$ cat src/rtl/sipo_rx.sv
// LSB-first serial-to-parallel receiver with a one-word valid/ready holding register and sticky overrun.
// Optional even-parity bit after the MSB when SIPO_PARITY_EN is defined; otherwise parity_err is tied low.
module sipo_rx #(
  parameter int WIDTH = 4
) (
  input  logic             clk,
  input  logic             reset,
  input  logic             sin,
  input  logic             sin_valid,
  input  logic             sync,
  input  logic             out_ready,
  input  logic             ovr_clr,
  output logic [WIDTH-1:0] out,
  output logic             out_valid,
  output logic             overrun,
  output logic             parity_err,
  output logic             busy
);

`ifdef SIPO_PARITY_EN
  localparam int FRAME = WIDTH + 1;
`else
  localparam int FRAME = WIDTH;
`endif
  localparam int CW = (FRAME > 2) ? $clog2(FRAME) : 1;
  localparam logic [CW-1:0] LAST_CNT = CW'(FRAME - 1);

  // State is carried by the bit counter; this enum only names it.
  typedef enum logic {
    COLLECT = 1'b0,
    LAST    = 1'b1
  } state_t;

  logic [WIDTH-1:0] r_sr;
  logic [CW-1:0]    r_cnt;
  logic [WIDTH-1:0] r_out;
  logic             r_out_valid;
  logic             r_overrun;

  state_t           w_state;
  logic [CW-1:0]    w_eff_cnt;
  logic [CW-1:0]    w_cnt_nxt;
  logic [WIDTH-1:0] w_sr_nxt;
  logic [WIDTH-1:0] w_out_nxt;
  logic             w_done;
  logic             w_slot_free;
  logic             w_load;
  logic             w_drop;
  logic             w_vld_nxt;
  logic             w_ovr_nxt;

  always_comb begin
    w_eff_cnt   = sync ? '0 : r_cnt;
    w_state     = (w_eff_cnt == LAST_CNT) ? LAST : COLLECT;
    w_sr_nxt    = sync ? '0 : r_sr;
    w_cnt_nxt   = w_eff_cnt;
    w_done      = 1'b0;

    for (int k = 0; k < WIDTH; k++) begin
      if (sin_valid && (w_eff_cnt == CW'(k))) begin
        w_sr_nxt[k] = sin;
      end
    end

    if (sin_valid) begin
      if (w_state == LAST) begin
        w_cnt_nxt = '0;
        w_done    = 1'b1;
      end else begin
        w_cnt_nxt = w_eff_cnt + CW'(1);
      end
    end

    // A word completing on the same edge the consumer accepts reuses the slot.
    w_slot_free = !r_out_valid || out_ready;
    w_load      = w_done && w_slot_free;
    w_drop      = w_done && !w_slot_free;

    w_out_nxt   = w_load ? w_sr_nxt : r_out;

    if (w_load) begin
      w_vld_nxt = 1'b1;
    end else if (r_out_valid && out_ready) begin
      w_vld_nxt = 1'b0;
    end else begin
      w_vld_nxt = r_out_valid;
    end

    if (w_drop) begin
      w_ovr_nxt = 1'b1;
    end else if (ovr_clr) begin
      w_ovr_nxt = 1'b0;
    end else begin
      w_ovr_nxt = r_overrun;
    end
  end

  always_ff @(posedge clk or posedge reset) begin
    if (reset) begin
      r_sr        <= '0;
      r_cnt       <= '0;
      r_out       <= '0;
      r_out_valid <= 1'b0;
      r_overrun   <= 1'b0;
    end else begin
      r_sr        <= w_sr_nxt;
      r_cnt       <= w_cnt_nxt;
      r_out       <= w_out_nxt;
      r_out_valid <= w_vld_nxt;
      r_overrun   <= w_ovr_nxt;
    end
  end

`ifdef SIPO_PARITY_EN
  logic r_parity_err;
  logic w_par_nxt;

  // At completion all data bits already sit in r_sr and sin is the parity bit.
  always_comb begin
    w_par_nxt = w_load ? ((^r_sr) ^ sin) : r_parity_err;
  end

  always_ff @(posedge clk or posedge reset) begin
    if (reset) begin
      r_parity_err <= 1'b0;
    end else begin
      r_parity_err <= w_par_nxt;
    end
  end

  assign parity_err = r_parity_err;
`else
  assign parity_err = 1'b0;
`endif

  assign out       = r_out;
  assign out_valid = r_out_valid;
  assign overrun   = r_overrun;
  assign busy      = (r_cnt != '0);

endmodule

$ cat config.mk
export PLATFORM = ihp-sg13g2
export DESIGN_NAME = sipo_rx
export DESIGN_NICKNAME = d
export VERILOG_FILES = /design/src/rtl/sipo_rx.sv
export SDC_FILE = /design/constraint.sdc
export NUM_CORES = 1
export LEC_CHECK = 0
export BUFFER_PORTS_ARGS = -buffer_cell sg13g2_buf_1
export CORE_AREA = 22 22 85 88
export CTS_BUF_LIST = sg13g2_buf_8 sg13g2_buf_16
export DETAILED_ROUTE_END_ITERATION = 10
export DIE_AREA = 0 0 107 110
export PLACE_DENSITY = 0.49
export SKIP_CTS_REPAIR_TIMING = 1
export SYNTH_ARGS = -nofsm -noshare
export SYNTH_HDL_FRONTEND = slang
export SYNTH_SLANG_ARGS = --single-unit
export TNS_END_PERCENT = 50
$ cat constraint.sdc
create_clock -name clk -period 0.86 [get_ports clk]
set_clock_uncertainty 0.1 [all_clocks]
set_input_delay 0.086 -clock clk [delete_from_list [all_inputs] [get_ports clk]]
set_output_delay 0.086 -clock clk [all_outputs]
set_load 0.01 [all_outputs]
==> metrics.md, run 1 <==
| Metric | Value |
|---|---|
| Combinational power share | 11.9% |
| Sum of routed wire length over all layers | 1.62 mm |
| Maximum number of pins on one net before global-route repair | 7 |
| Post-synth design cell area | 880 um2 |
| Storage element area | 543 um2 |
| Synthesized area per cell | 20.0 um2 |
| DR iter-0 viols | 25 |
| Xor/xnor cell area share of the yosys netlist | 3.30% |
| Non-filler instance count after layout | 73 |
| Detailed placer's ending HPWL | 1.34 mm |
| Initial antenna violation count | 0 |
| Largest fanout on the critical path | 4 |
| Max-cap violations | 0 |
| Violated checks | setup timing |
| Pins over their fanout limit | 0 |
| Clk sink count | 11 |
| Number of slew-limit violations in the final report | 0 |
| Clock tree root driver cell | sg13g2_buf_8 |
| Routed length on Metal2 | 779 um |
| Diodes inserted | 0 |
| Crit-path max cell delay | 0.19 ns |
| Total gr overflow | 0 |
| Share of total power consumed by net switching | 16.4% |
| Total Metal4 wirelength after detailed routing | 11 um |
| Setup repair after global routing missed its margin | true |
| Via count of the first global-routing pass | 384 |
| Cell Count Post-Placement | 68 |
| Area of combinational cells with multiple inputs | 305 um2 |
| DR vias | 360 |
| Global placement routability congestion | 0.466 |
| Compound-gate portion of the synthesized area | 5.15% |
| Power after layout | 1.36 mW |
| Routed Metal3 length | 824 um |
| Clock transition at path regs | 0.03 ns |
| Slowest library cell on the worst path | sg13g2_dfrbpq_2 |
| Outcome | finished, violations left |
| Number of clock buffers inserted by TritonCTS | 3 |
| Buffer depth of the longest clock path | 2 |
| Share of the yosys chip area belonging to registers | 61.2% |
| Register share of total power | 59.8% |
| Number of buffers inserted by port buffering | 13 |
| Worst supply voltage drop on vdd | 2.58 mV |
| Clock latency on the worst-skew pair | 0.12 ns |
| Area growth from synthesis to final layout | 31.8% |
| Cell-by-cell trace of the critical path | nand4_1 -> nor2b_2 -> mux2_1 |
| Area share of the leading cell type in the synthesized netlist | 61.2% |
| Simple-Gate Fraction of Synth Area | 15.9% |
| Net switching power figure | 0.223 mW |
| Clock tree from TritonCTS | done |
| Largest cells by area after synthesis | sg13g2_dfrbpq_1 (61%), sg13g2_mux2_1 (10%), sg13g2_nand2_1 (4.1%), sg13g2_a21oi_1 (3.1%), sg13g2_nand2b_1 (3.1%) |
| Design internal power | 1.14 mW |
| Arrival time at the worst endpoint | 0.81 ns |
| Final setup TNS | -0.166 ns |
| Die Y | 110 um |
| Count of mapped cells out of synthesis | 44 |
| Wire length of the first global-routing pass | 2.58 mm |
| Initial core utilization | 21.8% |
| Unique cell type count in the Yosys netlist | 18 |
| Library cell occupying the most area in the post-synthesis netlist | sg13g2_dfrbpq_1 |
| First drt pass iteration count | 2 |
| Net count after synthesis | 51 |
| Count of final hold-check violations | 0 |
| Class of the most critical setup path | reg2reg |
| Max Freq | 1.10 GHz |
| Largest delay share family, worst path | simple AND/OR/NAND/NOR gates |
| Number of warnings issued by yosys | 1 |
| Tapcells inserted | 0 |
| WL per Instance | 22.1 um |
| Number of remaining DRC errors | 0 |
| Relative contribution of the clock network to total power | 28.3% |
| Total global-route track usage | 2.13% |
| Row Count | 17 |
| Utilization of the core after routing | 28.7% |
| Number of flip-flops and latches in the synthesized netlist | 11 |
| Die Outline Area | 11800 um2 |
| Leak pwr | 184 nW |
| Setup crit end kind | flop |
| Critical path required time | 0.77 ns |
| Share of cells above drive strength 1 | 12.3% |
| Vias per inst | 4.93 |
| Antenna-violating nets left | 0 |
| Nature of the critical path startpoint | flop |
| Setup violators final | 4 |
| Placeable core region | 4040 um2 |
| Fill cells | 286 |
| PD cells | 1170 nW/um2 |
| Top Ports | 15 |
| FF-to-FF setup slack | -0.05 ns |
| Deepest level of the CTS H-tree | 1 |
| Tightest Pin Transition | 0.181 ns |
| Final WS setup | -0.0484 ns |
| Final worst path period share | 106% |
| Combinational family with the most area after synthesis | simple AND/OR/NAND/NOR gates |
| Net count, final | 81 |
| Path category of the worst min-delay check | in2reg |
| Multiplexer share of the synthesized area | 10.3% |
| Final critical path time including I/O delays and setup | 0.908 ns |
| Chip Width | 107 um |
| Relative slew margins | 92.8% |
| Buf+Inv Stages, Crit Path | 0 |
==> Yosys cell counts <==
| master | number |
|---|---|
| sg13g2_nor2b_2 | 1 |
| sg13g2_nor2_1 | 3 |
| sg13g2_a21oi_1 | 3 |
| sg13g2_o21ai_1 | 2 |
| sg13g2_nand2b_1 | 3 |
| sg13g2_tielo | 1 |
| sg13g2_inv_4 | 1 |
| sg13g2_mux2_1 | 5 |
| sg13g2_xnor2_1 | 1 |
| sg13g2_and2_1 | 1 |
| sg13g2_dfrbpq_1 | 11 |
| sg13g2_nand4_1 | 1 |
| sg13g2_inv_1 | 2 |
| sg13g2_nand3b_1 | 1 |
| sg13g2_xor2_1 | 1 |
| sg13g2_or2_1 | 1 |
| sg13g2_nand2_1 | 5 |
| sg13g2_buf_1 | 1 |
==> sequential cells by signal, summed over array words and instances, names as in the netlist <==
name / flops
overrun: 1
r_sr: 3
out: 4
out_valid: 1
r_cnt: 2
==> final cells by class <==
| cell class | count | area share (%) |
|---|---|---|
| Sequential cell | 11 | 46.8 |
| Multi-Input combinational cell | 28 | 26.3 |
| Timing Repair Buffer | 26 | 17.8 |
| Clock buffer | 3 | 6.10 |
| Inverter | 3 | 1.88 |
| Tie cell | 1 | 0.626 |
| Clock inverter | 1 | 0.469 |
==> final timing paths <==
kind	from	cells after the start	endpoint
worst min-delay path	ovr_clr	3	overrun
min in group asynchronous	reset	2	r_cnt[1]
max in group asynchronous	reset	3	r_sr[0]
worst max-delay path	r_cnt[0]	3	out[0]
worst min register to register	overrun	2	overrun
worst max register to register	r_cnt[0]	3	out[0]
==> power groups by stage <==
stage | Sequential, mW | Clock, mW | Combinational [mW]
after global placement | 0.821 | 0 | 0.166
after global routing | 0.820 | 0.417 | 0.186
after floorplan | 0.829 | 0 | 0.0725
after CTS | 0.815 | 0.399 | 0.167
after detailed placement | 0.820 | 0 | 0.165
final | 0.813 | 0.384 | 0.162
==> per-stage QoR <==
| step | hold WS [ns] | area, um2 | setup slack (ns) |
|---|---|---|---|
| floorplan | 0.0387 | 884 | -0.0273 |
| global placement | 0.180 | 1070 | -0.0256 |
| detailed placement | 0.179 | 1070 | -0.0425 |
| CTS | 0.0473 | 1150 | -0.0443 |
| global route | 0.0660 | 1160 | -0.118 |
| finish | 0.0469 | 1160 | -0.0484 |
==> tightest hold or removal path, stage by stage <==
cell	delay, ns
sg13g2_buf_1	0.05
sg13g2_nand2b_1	0.06
sg13g2_o21ai_1	0.04
==> placed cells by master (no fill, tap or decap) <==
cell type / count
sg13g2_nor2_1: 3
sg13g2_o21ai_1: 2
sg13g2_tielo: 1
sg13g2_xnor2_1: 1
sg13g2_nand2b_1: 3
sg13g2_dfrbpq_2: 2
sg13g2_buf_8: 4
sg13g2_nand4_1: 1
sg13g2_and2_1: 1
sg13g2_or2_1: 1
sg13g2_buf_2: 1
sg13g2_nor2b_2: 1
sg13g2_dfrbpq_1: 9
sg13g2_a21oi_1: 3
sg13g2_inv_1: 3
sg13g2_xor2_1: 1
sg13g2_inv_4: 1
sg13g2_nand3b_1: 1
sg13g2_nand2_1: 5
sg13g2_mux2_1: 5
sg13g2_buf_1: 24
==> routing by layer <==
layer | track usage [%] | share of wire [%]
Metal5 | 0 | 0
Metal4 | 0 | 0.68
Metal3 | 3.60 | 51
Metal2 | 5.07 | 48
==> cells by family (layout without fill, tap and decap cells) <==
kind of cell | Yosys count | after routing
buffers and inverters | 4 | 33
flip-flops | 11 | 11
other | 1 | 1
AND/OR/NAND/NOR | 16 | 16
multiplexers | 5 | 5
AO/OA/AOI/OAI | 5 | 5
XOR/XNOR | 2 | 2
Power figures use the tool's default switching activity.
==> run 2, diff against run 1 <==
--- a/config.mk
+++ b/config.mk
@@ -10,6 +10,7 @@
 export CTS_BUF_LIST = sg13g2_buf_8 sg13g2_buf_16
 export DETAILED_ROUTE_END_ITERATION = 10
 export DIE_AREA = 0 0 107 110
+export GPL_TIMING_DRIVEN = 0
 export PLACE_DENSITY = 0.49
 export SKIP_CTS_REPAIR_TIMING = 1
 export SYNTH_ARGS = -nofsm -noshare
==> metrics.md, run 2 (synthesis gave the netlist of run 1 again) <==
| Metric | Value |
|---|---|
| Outcome | finished, violations left |
| Violated checks | setup timing |
| Tightest Pin Transition | 0.235 ns |
| Setup crit end kind | flop |
| Sum of routed wire length over all layers | 1.51 mm |
| Setup slack at placement | -0.171 ns |
| Largest delay share family, worst path | simple AND/OR/NAND/NOR gates |
| FF-to-FF path depth | 3 |
| Total global-route track usage | 1.90% |
| Share of cells above drive strength 1 | 12.1% |
| Via count of the first global-routing pass | 368 |
| Detailed placer's ending HPWL | 1.21 mm |
| Crit-path max cell delay | 0.20 ns |
| Buf+Inv Stages, Crit Path | 0 |
| Arrival time at the worst endpoint | 0.85 ns |
| Class of the most critical setup path | reg2reg |
| First drt pass iteration count | 4 |
| DR vias | 356 |
| Final setup TNS | -0.323 ns |
| Number of flip-flops in the largest register | 4 |
| Total Metal4 wirelength after detailed routing | 13 um |
| Nature of the critical path startpoint | flop |
| Relative slew margins | 90.6% |
| Maximum number of pins on one net before global-route repair | 9 |
| Leak pwr | 187 nW |
| Slowest library cell on the worst path | sg13g2_dfrbpq_2 |
| Critical path required time | 0.77 ns |
| Total gr overflow | 0 |
| Net count, final | 74 |
| Setup repair after global routing missed its margin | true |
| WL per Instance | 22.9 um |
| Clk sink count | 11 |
| Most frequent cells in the layout | sg13g2_buf_1 (19), sg13g2_dfrbpq_1 (9), sg13g2_mux2_1 (5), sg13g2_nand2_1 (5) |
| Setup violators final | 5 |
| Routed Metal3 length | 827 um |
| Final critical path time including I/O delays and setup | 0.942 ns |
| Pins over their fanout limit | 0 |
| DR iter-0 viols | 25 |
| Count of final hold-check violations | 0 |
| Buffer depth of the longest clock path | 2 |
| Levels on crit path | 3 |
| Die Y | 110 um |
| Fill cells | 290 |
| Chip Width | 107 um |
| Number of slew-limit violations in the final report | 0 |
| Number of stages on the worst hold path | 3 |
| Vias per inst | 5.39 |
| End point of the worst hold path | overrun |
| Largest fanout on the critical path | 5 |
| Worst reg2reg path endpoint | out[0] |
| Die Outline Area | 11800 um2 |
| Wire length of the first global-routing pass | 2.25 mm |
| Max-cap violations | 0 |
| Utilization of the core after routing | 27.1% |
| Non-filler instance count after layout | 66 |
| Deepest level of the CTS H-tree | 1 |
| Clock latency on the worst-skew pair | 0.12 ns |
| Clock tree root driver cell | sg13g2_buf_8 |
| Most common cell after layout, fill and taps aside | sg13g2_buf_1 |
| Area of all placed cells without fillers | 1090 um2 |
| Cell Count Post-Placement | 58 |
| Diodes inserted | 0 |
| Number of remaining DRC errors | 0 |
| Antenna-violating nets left | 0 |
| HP Start | ovr_clr |
| Clock transition at path regs | 0.03 ns |
| Top routing layer in use | Metal4 |
| Placeable core region | 4040 um2 |
| R2R Path Start | r_cnt[1] |
| Worst supply voltage drop on vdd | 4.49 mV |
| Initial antenna violation count | 0 |
| Row Count | 17 |
| Initial core utilization | 21.8% |
| Max Freq | 1.06 GHz |
| Clock tree from TritonCTS | done |
| Path category of the worst min-delay check | in2reg |
| FF-to-FF setup slack | -0.08 ns |
| Power after layout | 1.35 mW |
| Final worst path period share | 110% |
| Number of buffers inserted by port buffering | 13 |
| Area growth from synthesis to final layout | 24.3% |
| Instance area after placement | 985 um2 |
| Number of clock buffers inserted by TritonCTS | 3 |
| Cell-by-cell trace of the critical path | nand4_1 -> nor2b_2 -> mux2_1 |
| PD cells | 1230 nW/um2 |
| Worst hold-check slack | 0.0452 ns |
| Routed length on Metal2 | 670 um |
| Tapcells inserted | 0 |
| Global placement routability congestion | 0.469 |
| Top Ports | 15 |
| Final WS setup | -0.0820 ns |
-- run 2: power by group --
part	internal (mW)	switching, mW
sequential	0.791	0.0228
combinational	0.0748	0.0712
clock	0.260	0.126
-- run 2: cell type report --
type | count | area (um2) | share of cell area (%)
Buffer | 1 | 7.26 | 0.663
Clock buffer | 3 | 70.8 | 6.47
Clock inverter | 1 | 5.44 | 0.498
Inverter | 3 | 21.8 | 1.99
Multi-Input combinational cell | 28 | 308 | 28.2
Sequential cell | 11 | 543 | 49.6
Tie cell | 1 | 7.26 | 0.663
Timing Repair Buffer | 18 | 131 | 11.9
-- run 2: per-layer routing --
| layer | global-route usage [%] | vias up |
|---|---|---|
| Metal4 | 0 | 0 |
| Metal5 | 0 | - |
| Metal1 | - | 197 |
| Metal2 | 4.08 | 157 |
| Metal3 | 3.54 | 2 |
-- run 2: worst max-delay path by stage --
stage / from / endpoint
after floorplan: r_cnt[0] / out[2]
after global placement: sin_valid / out[0]
after detailed placement: sin_valid / out[0]
after CTS: r_cnt[0] / out[0]
after global routing: r_cnt[0] / out[3]
final: r_cnt[1] / out[0]
-- run 2: worst reg2reg max path, stage delays in order, from the launching register on --
cell	delay, ns
sg13g2_dfrbpq_2	0.20
sg13g2_nand4_1	0.17
sg13g2_nor2b_2	0.16
sg13g2_mux2_1	0.19
==> run 3, diff against run 2 <==
--- a/config.mk
+++ b/config.mk
@@ -6,10 +6,10 @@
 export NUM_CORES = 1
 export LEC_CHECK = 0
 export BUFFER_PORTS_ARGS = -buffer_cell sg13g2_buf_1
-export CORE_AREA = 22 22 85 88
-export CTS_BUF_LIST = sg13g2_buf_8 sg13g2_buf_16
+export CORE_AREA = 18 18 81 84
+export CTS_BUF_LIST = sg13g2_buf_4
 export DETAILED_ROUTE_END_ITERATION = 10
-export DIE_AREA = 0 0 107 110
+export DIE_AREA = 0 0 99 102
 export GPL_TIMING_DRIVEN = 0
 export PLACE_DENSITY = 0.49
 export SKIP_CTS_REPAIR_TIMING = 1
==> metrics.md, run 3 (synthesis gave the netlist of run 1 again) <==
| Metric | Value |
|---|---|
| Clk sink count | 11 |
| Chip Width | 99 um |
| Routed Metal3 length | 772 um |
| Violated checks | setup timing |
| Maximum number of pins on one net before global-route repair | 9 |
| Tightest Pin Transition | 0.243 ns |
| PD cells | 1120 nW/um2 |
| Clock transition at path regs | 0.04 ns |
| Sum of routed wire length over all layers | 1.53 mm |
| Total gr overflow | 0 |
| Number of clock buffers inserted by TritonCTS | 3 |
| Pins over their fanout limit | 0 |
| Diodes inserted | 0 |
| Via count of the first global-routing pass | 375 |
| Antenna-violating nets left | 0 |
| First drt pass iteration count | 4 |
| Relative slew margins | 90.3% |
| Clock tree root driver cell | sg13g2_buf_4 |
| Power after layout | 1.20 mW |
| Clock latency on the worst-skew pair | 0.17 ns |
| Fill cells | 281 |
| Path category of the worst min-delay check | in2reg |
| Max-cap violations | 0 |
| FF-to-FF setup slack | -0.11 ns |
| Final worst path period share | 113% |
| Largest fanout on the critical path | 4 |
| Top Ports | 15 |
| Total global-route track usage | 2.34% |
| Setup violators final | 5 |
| Outcome | finished, violations left |
| Die Y | 102 um |
| WL per Instance | 22.9 um |
| Net count, final | 75 |
| Nature of the critical path startpoint | flop |
| Final critical path time including I/O delays and setup | 0.974 ns |
| Routed length on Metal2 | 758 um |
| Leak pwr | 186 nW |
| Setup crit end kind | flop |
| R2R Path Start | r_cnt[1] |
| Start point of the critical path | r_cnt[1] |
| Global placement routability congestion | 0.454 |
| Final WS setup | -0.114 ns |
| DR iter-0 viols | 16 |
| Initial antenna violation count | 0 |
| Number of flip-flops in the largest register | 4 |
| FF-to-FF path depth | 4 |
| Number of buffers inserted by port buffering | 13 |
| Number of slew-limit violations in the final report | 0 |
| Most common cell after layout, fill and taps aside | sg13g2_buf_1 |
| Worst supply voltage drop on vdd | 8.51 mV |
| Most frequent cells in the layout | sg13g2_buf_1 (18), sg13g2_dfrbpq_1 (9), sg13g2_mux2_1 (5), sg13g2_nand2_1 (5) |
| Setup repair after global routing missed its margin | true |
| Setup slack at placement | -0.187 ns |
| Die Outline Area | 10100 um2 |
| Worst hold-check slack | 0.00203 ns |
| Number of remaining DRC errors | 0 |
| Total Metal4 wirelength after detailed routing | 0 um |
| Tapcells inserted | 0 |
| Area growth from synthesis to final layout | 22.1% |
| Clock tree from TritonCTS | done |
| Critical path required time | 0.81 ns |
| Row Count | 17 |
| Placeable core region | 4010 um2 |
| Buffer depth of the longest clock path | 2 |
| DR vias | 338 |
| Endpoint of the worst setup timing path | out[3] |
| Class of the most critical setup path | reg2reg |
| Share of cells above drive strength 1 | 13.4% |
| Wire length of the first global-routing pass | 2.42 mm |
| Area of combinational cells with multiple inputs | 305 um2 |
| Storage element area | 543 um2 |
| Detailed placer's ending HPWL | 1.16 mm |
| Deepest level of the CTS H-tree | 1 |
| Count of final hold-check violations | 0 |
| Arrival time at the worst endpoint | 0.93 ns |
| Max Freq | 1.03 GHz |
| Worst reg2reg path endpoint | out[3] |
| Initial core utilization | 21.9% |
| Vias per inst | 5.04 |
-- run 3: changes by cell type in the layout (fill, tap and decap cells not counted), sizes merged --
cell  before  now
buf       22   23
-- run 3: how the worst min path moves through the flow --
stage / cells after the start / slack (ns) / start / to
after floorplan: 1 / 0.04 / sync / r_sr[1]
after global placement: 3 / 0.18 / ovr_clr / overrun
after detailed placement: 3 / 0.18 / ovr_clr / overrun
after CTS: 3 / -0.003 / ovr_clr / overrun
after global routing: 3 / 0.01 / ovr_clr / overrun
final: 3 / 0.002 / ovr_clr / overrun
-- run 3: report_power, final --
part,switching (mW),internal [mW],total [mW]
Sequential,0.0220,0.788,0.810
Clock,0.111,0.132,0.243
Combinational,0.0736,0.0774,0.151
-- run 3: metal layers --
metal   track usage (%)  share of wire [%]  vias up
Metal1                -                  -      198
Metal2             5.50                 50      140
Metal3             3.98                 50        0
Metal4                0                  0        0
Metal5                0                  0        -
-- run 3: final cells by class --
cell class | count | area share, %
tie | 1 | 0.676
sequential | 11 | 50.5
inverter | 3 | 2.03
buffer | 1 | 0.676
clock inverter | 1 | 0.507
timing repair buffer | 19 | 13.2
multi-input combinational | 28 | 28.4
clock buffer | 3 | 4.05
-- run 3: worst max-delay path, stage by stage (launching register included) --
cell and delay, ns:
sg13g2_dfrbpq_2 0.20, sg13g2_nand4_1 0.12, sg13g2_buf_2 0.12, sg13g2_nor2b_2 0.13
sg13g2_mux2_1 0.19
-- run 3: metrics by stage --
stage	TNS [ns]	cells	area (um2)	util [%]
floorplan	-0.109	44	884	-
global placement	-0.678	57	978	24.4
detailed placement	-0.730	58	985	24.6
CTS	-0.604	62	1030	25.8
global route	-0.951	67	1070	26.8
finish	-0.471	67	1070	26.8
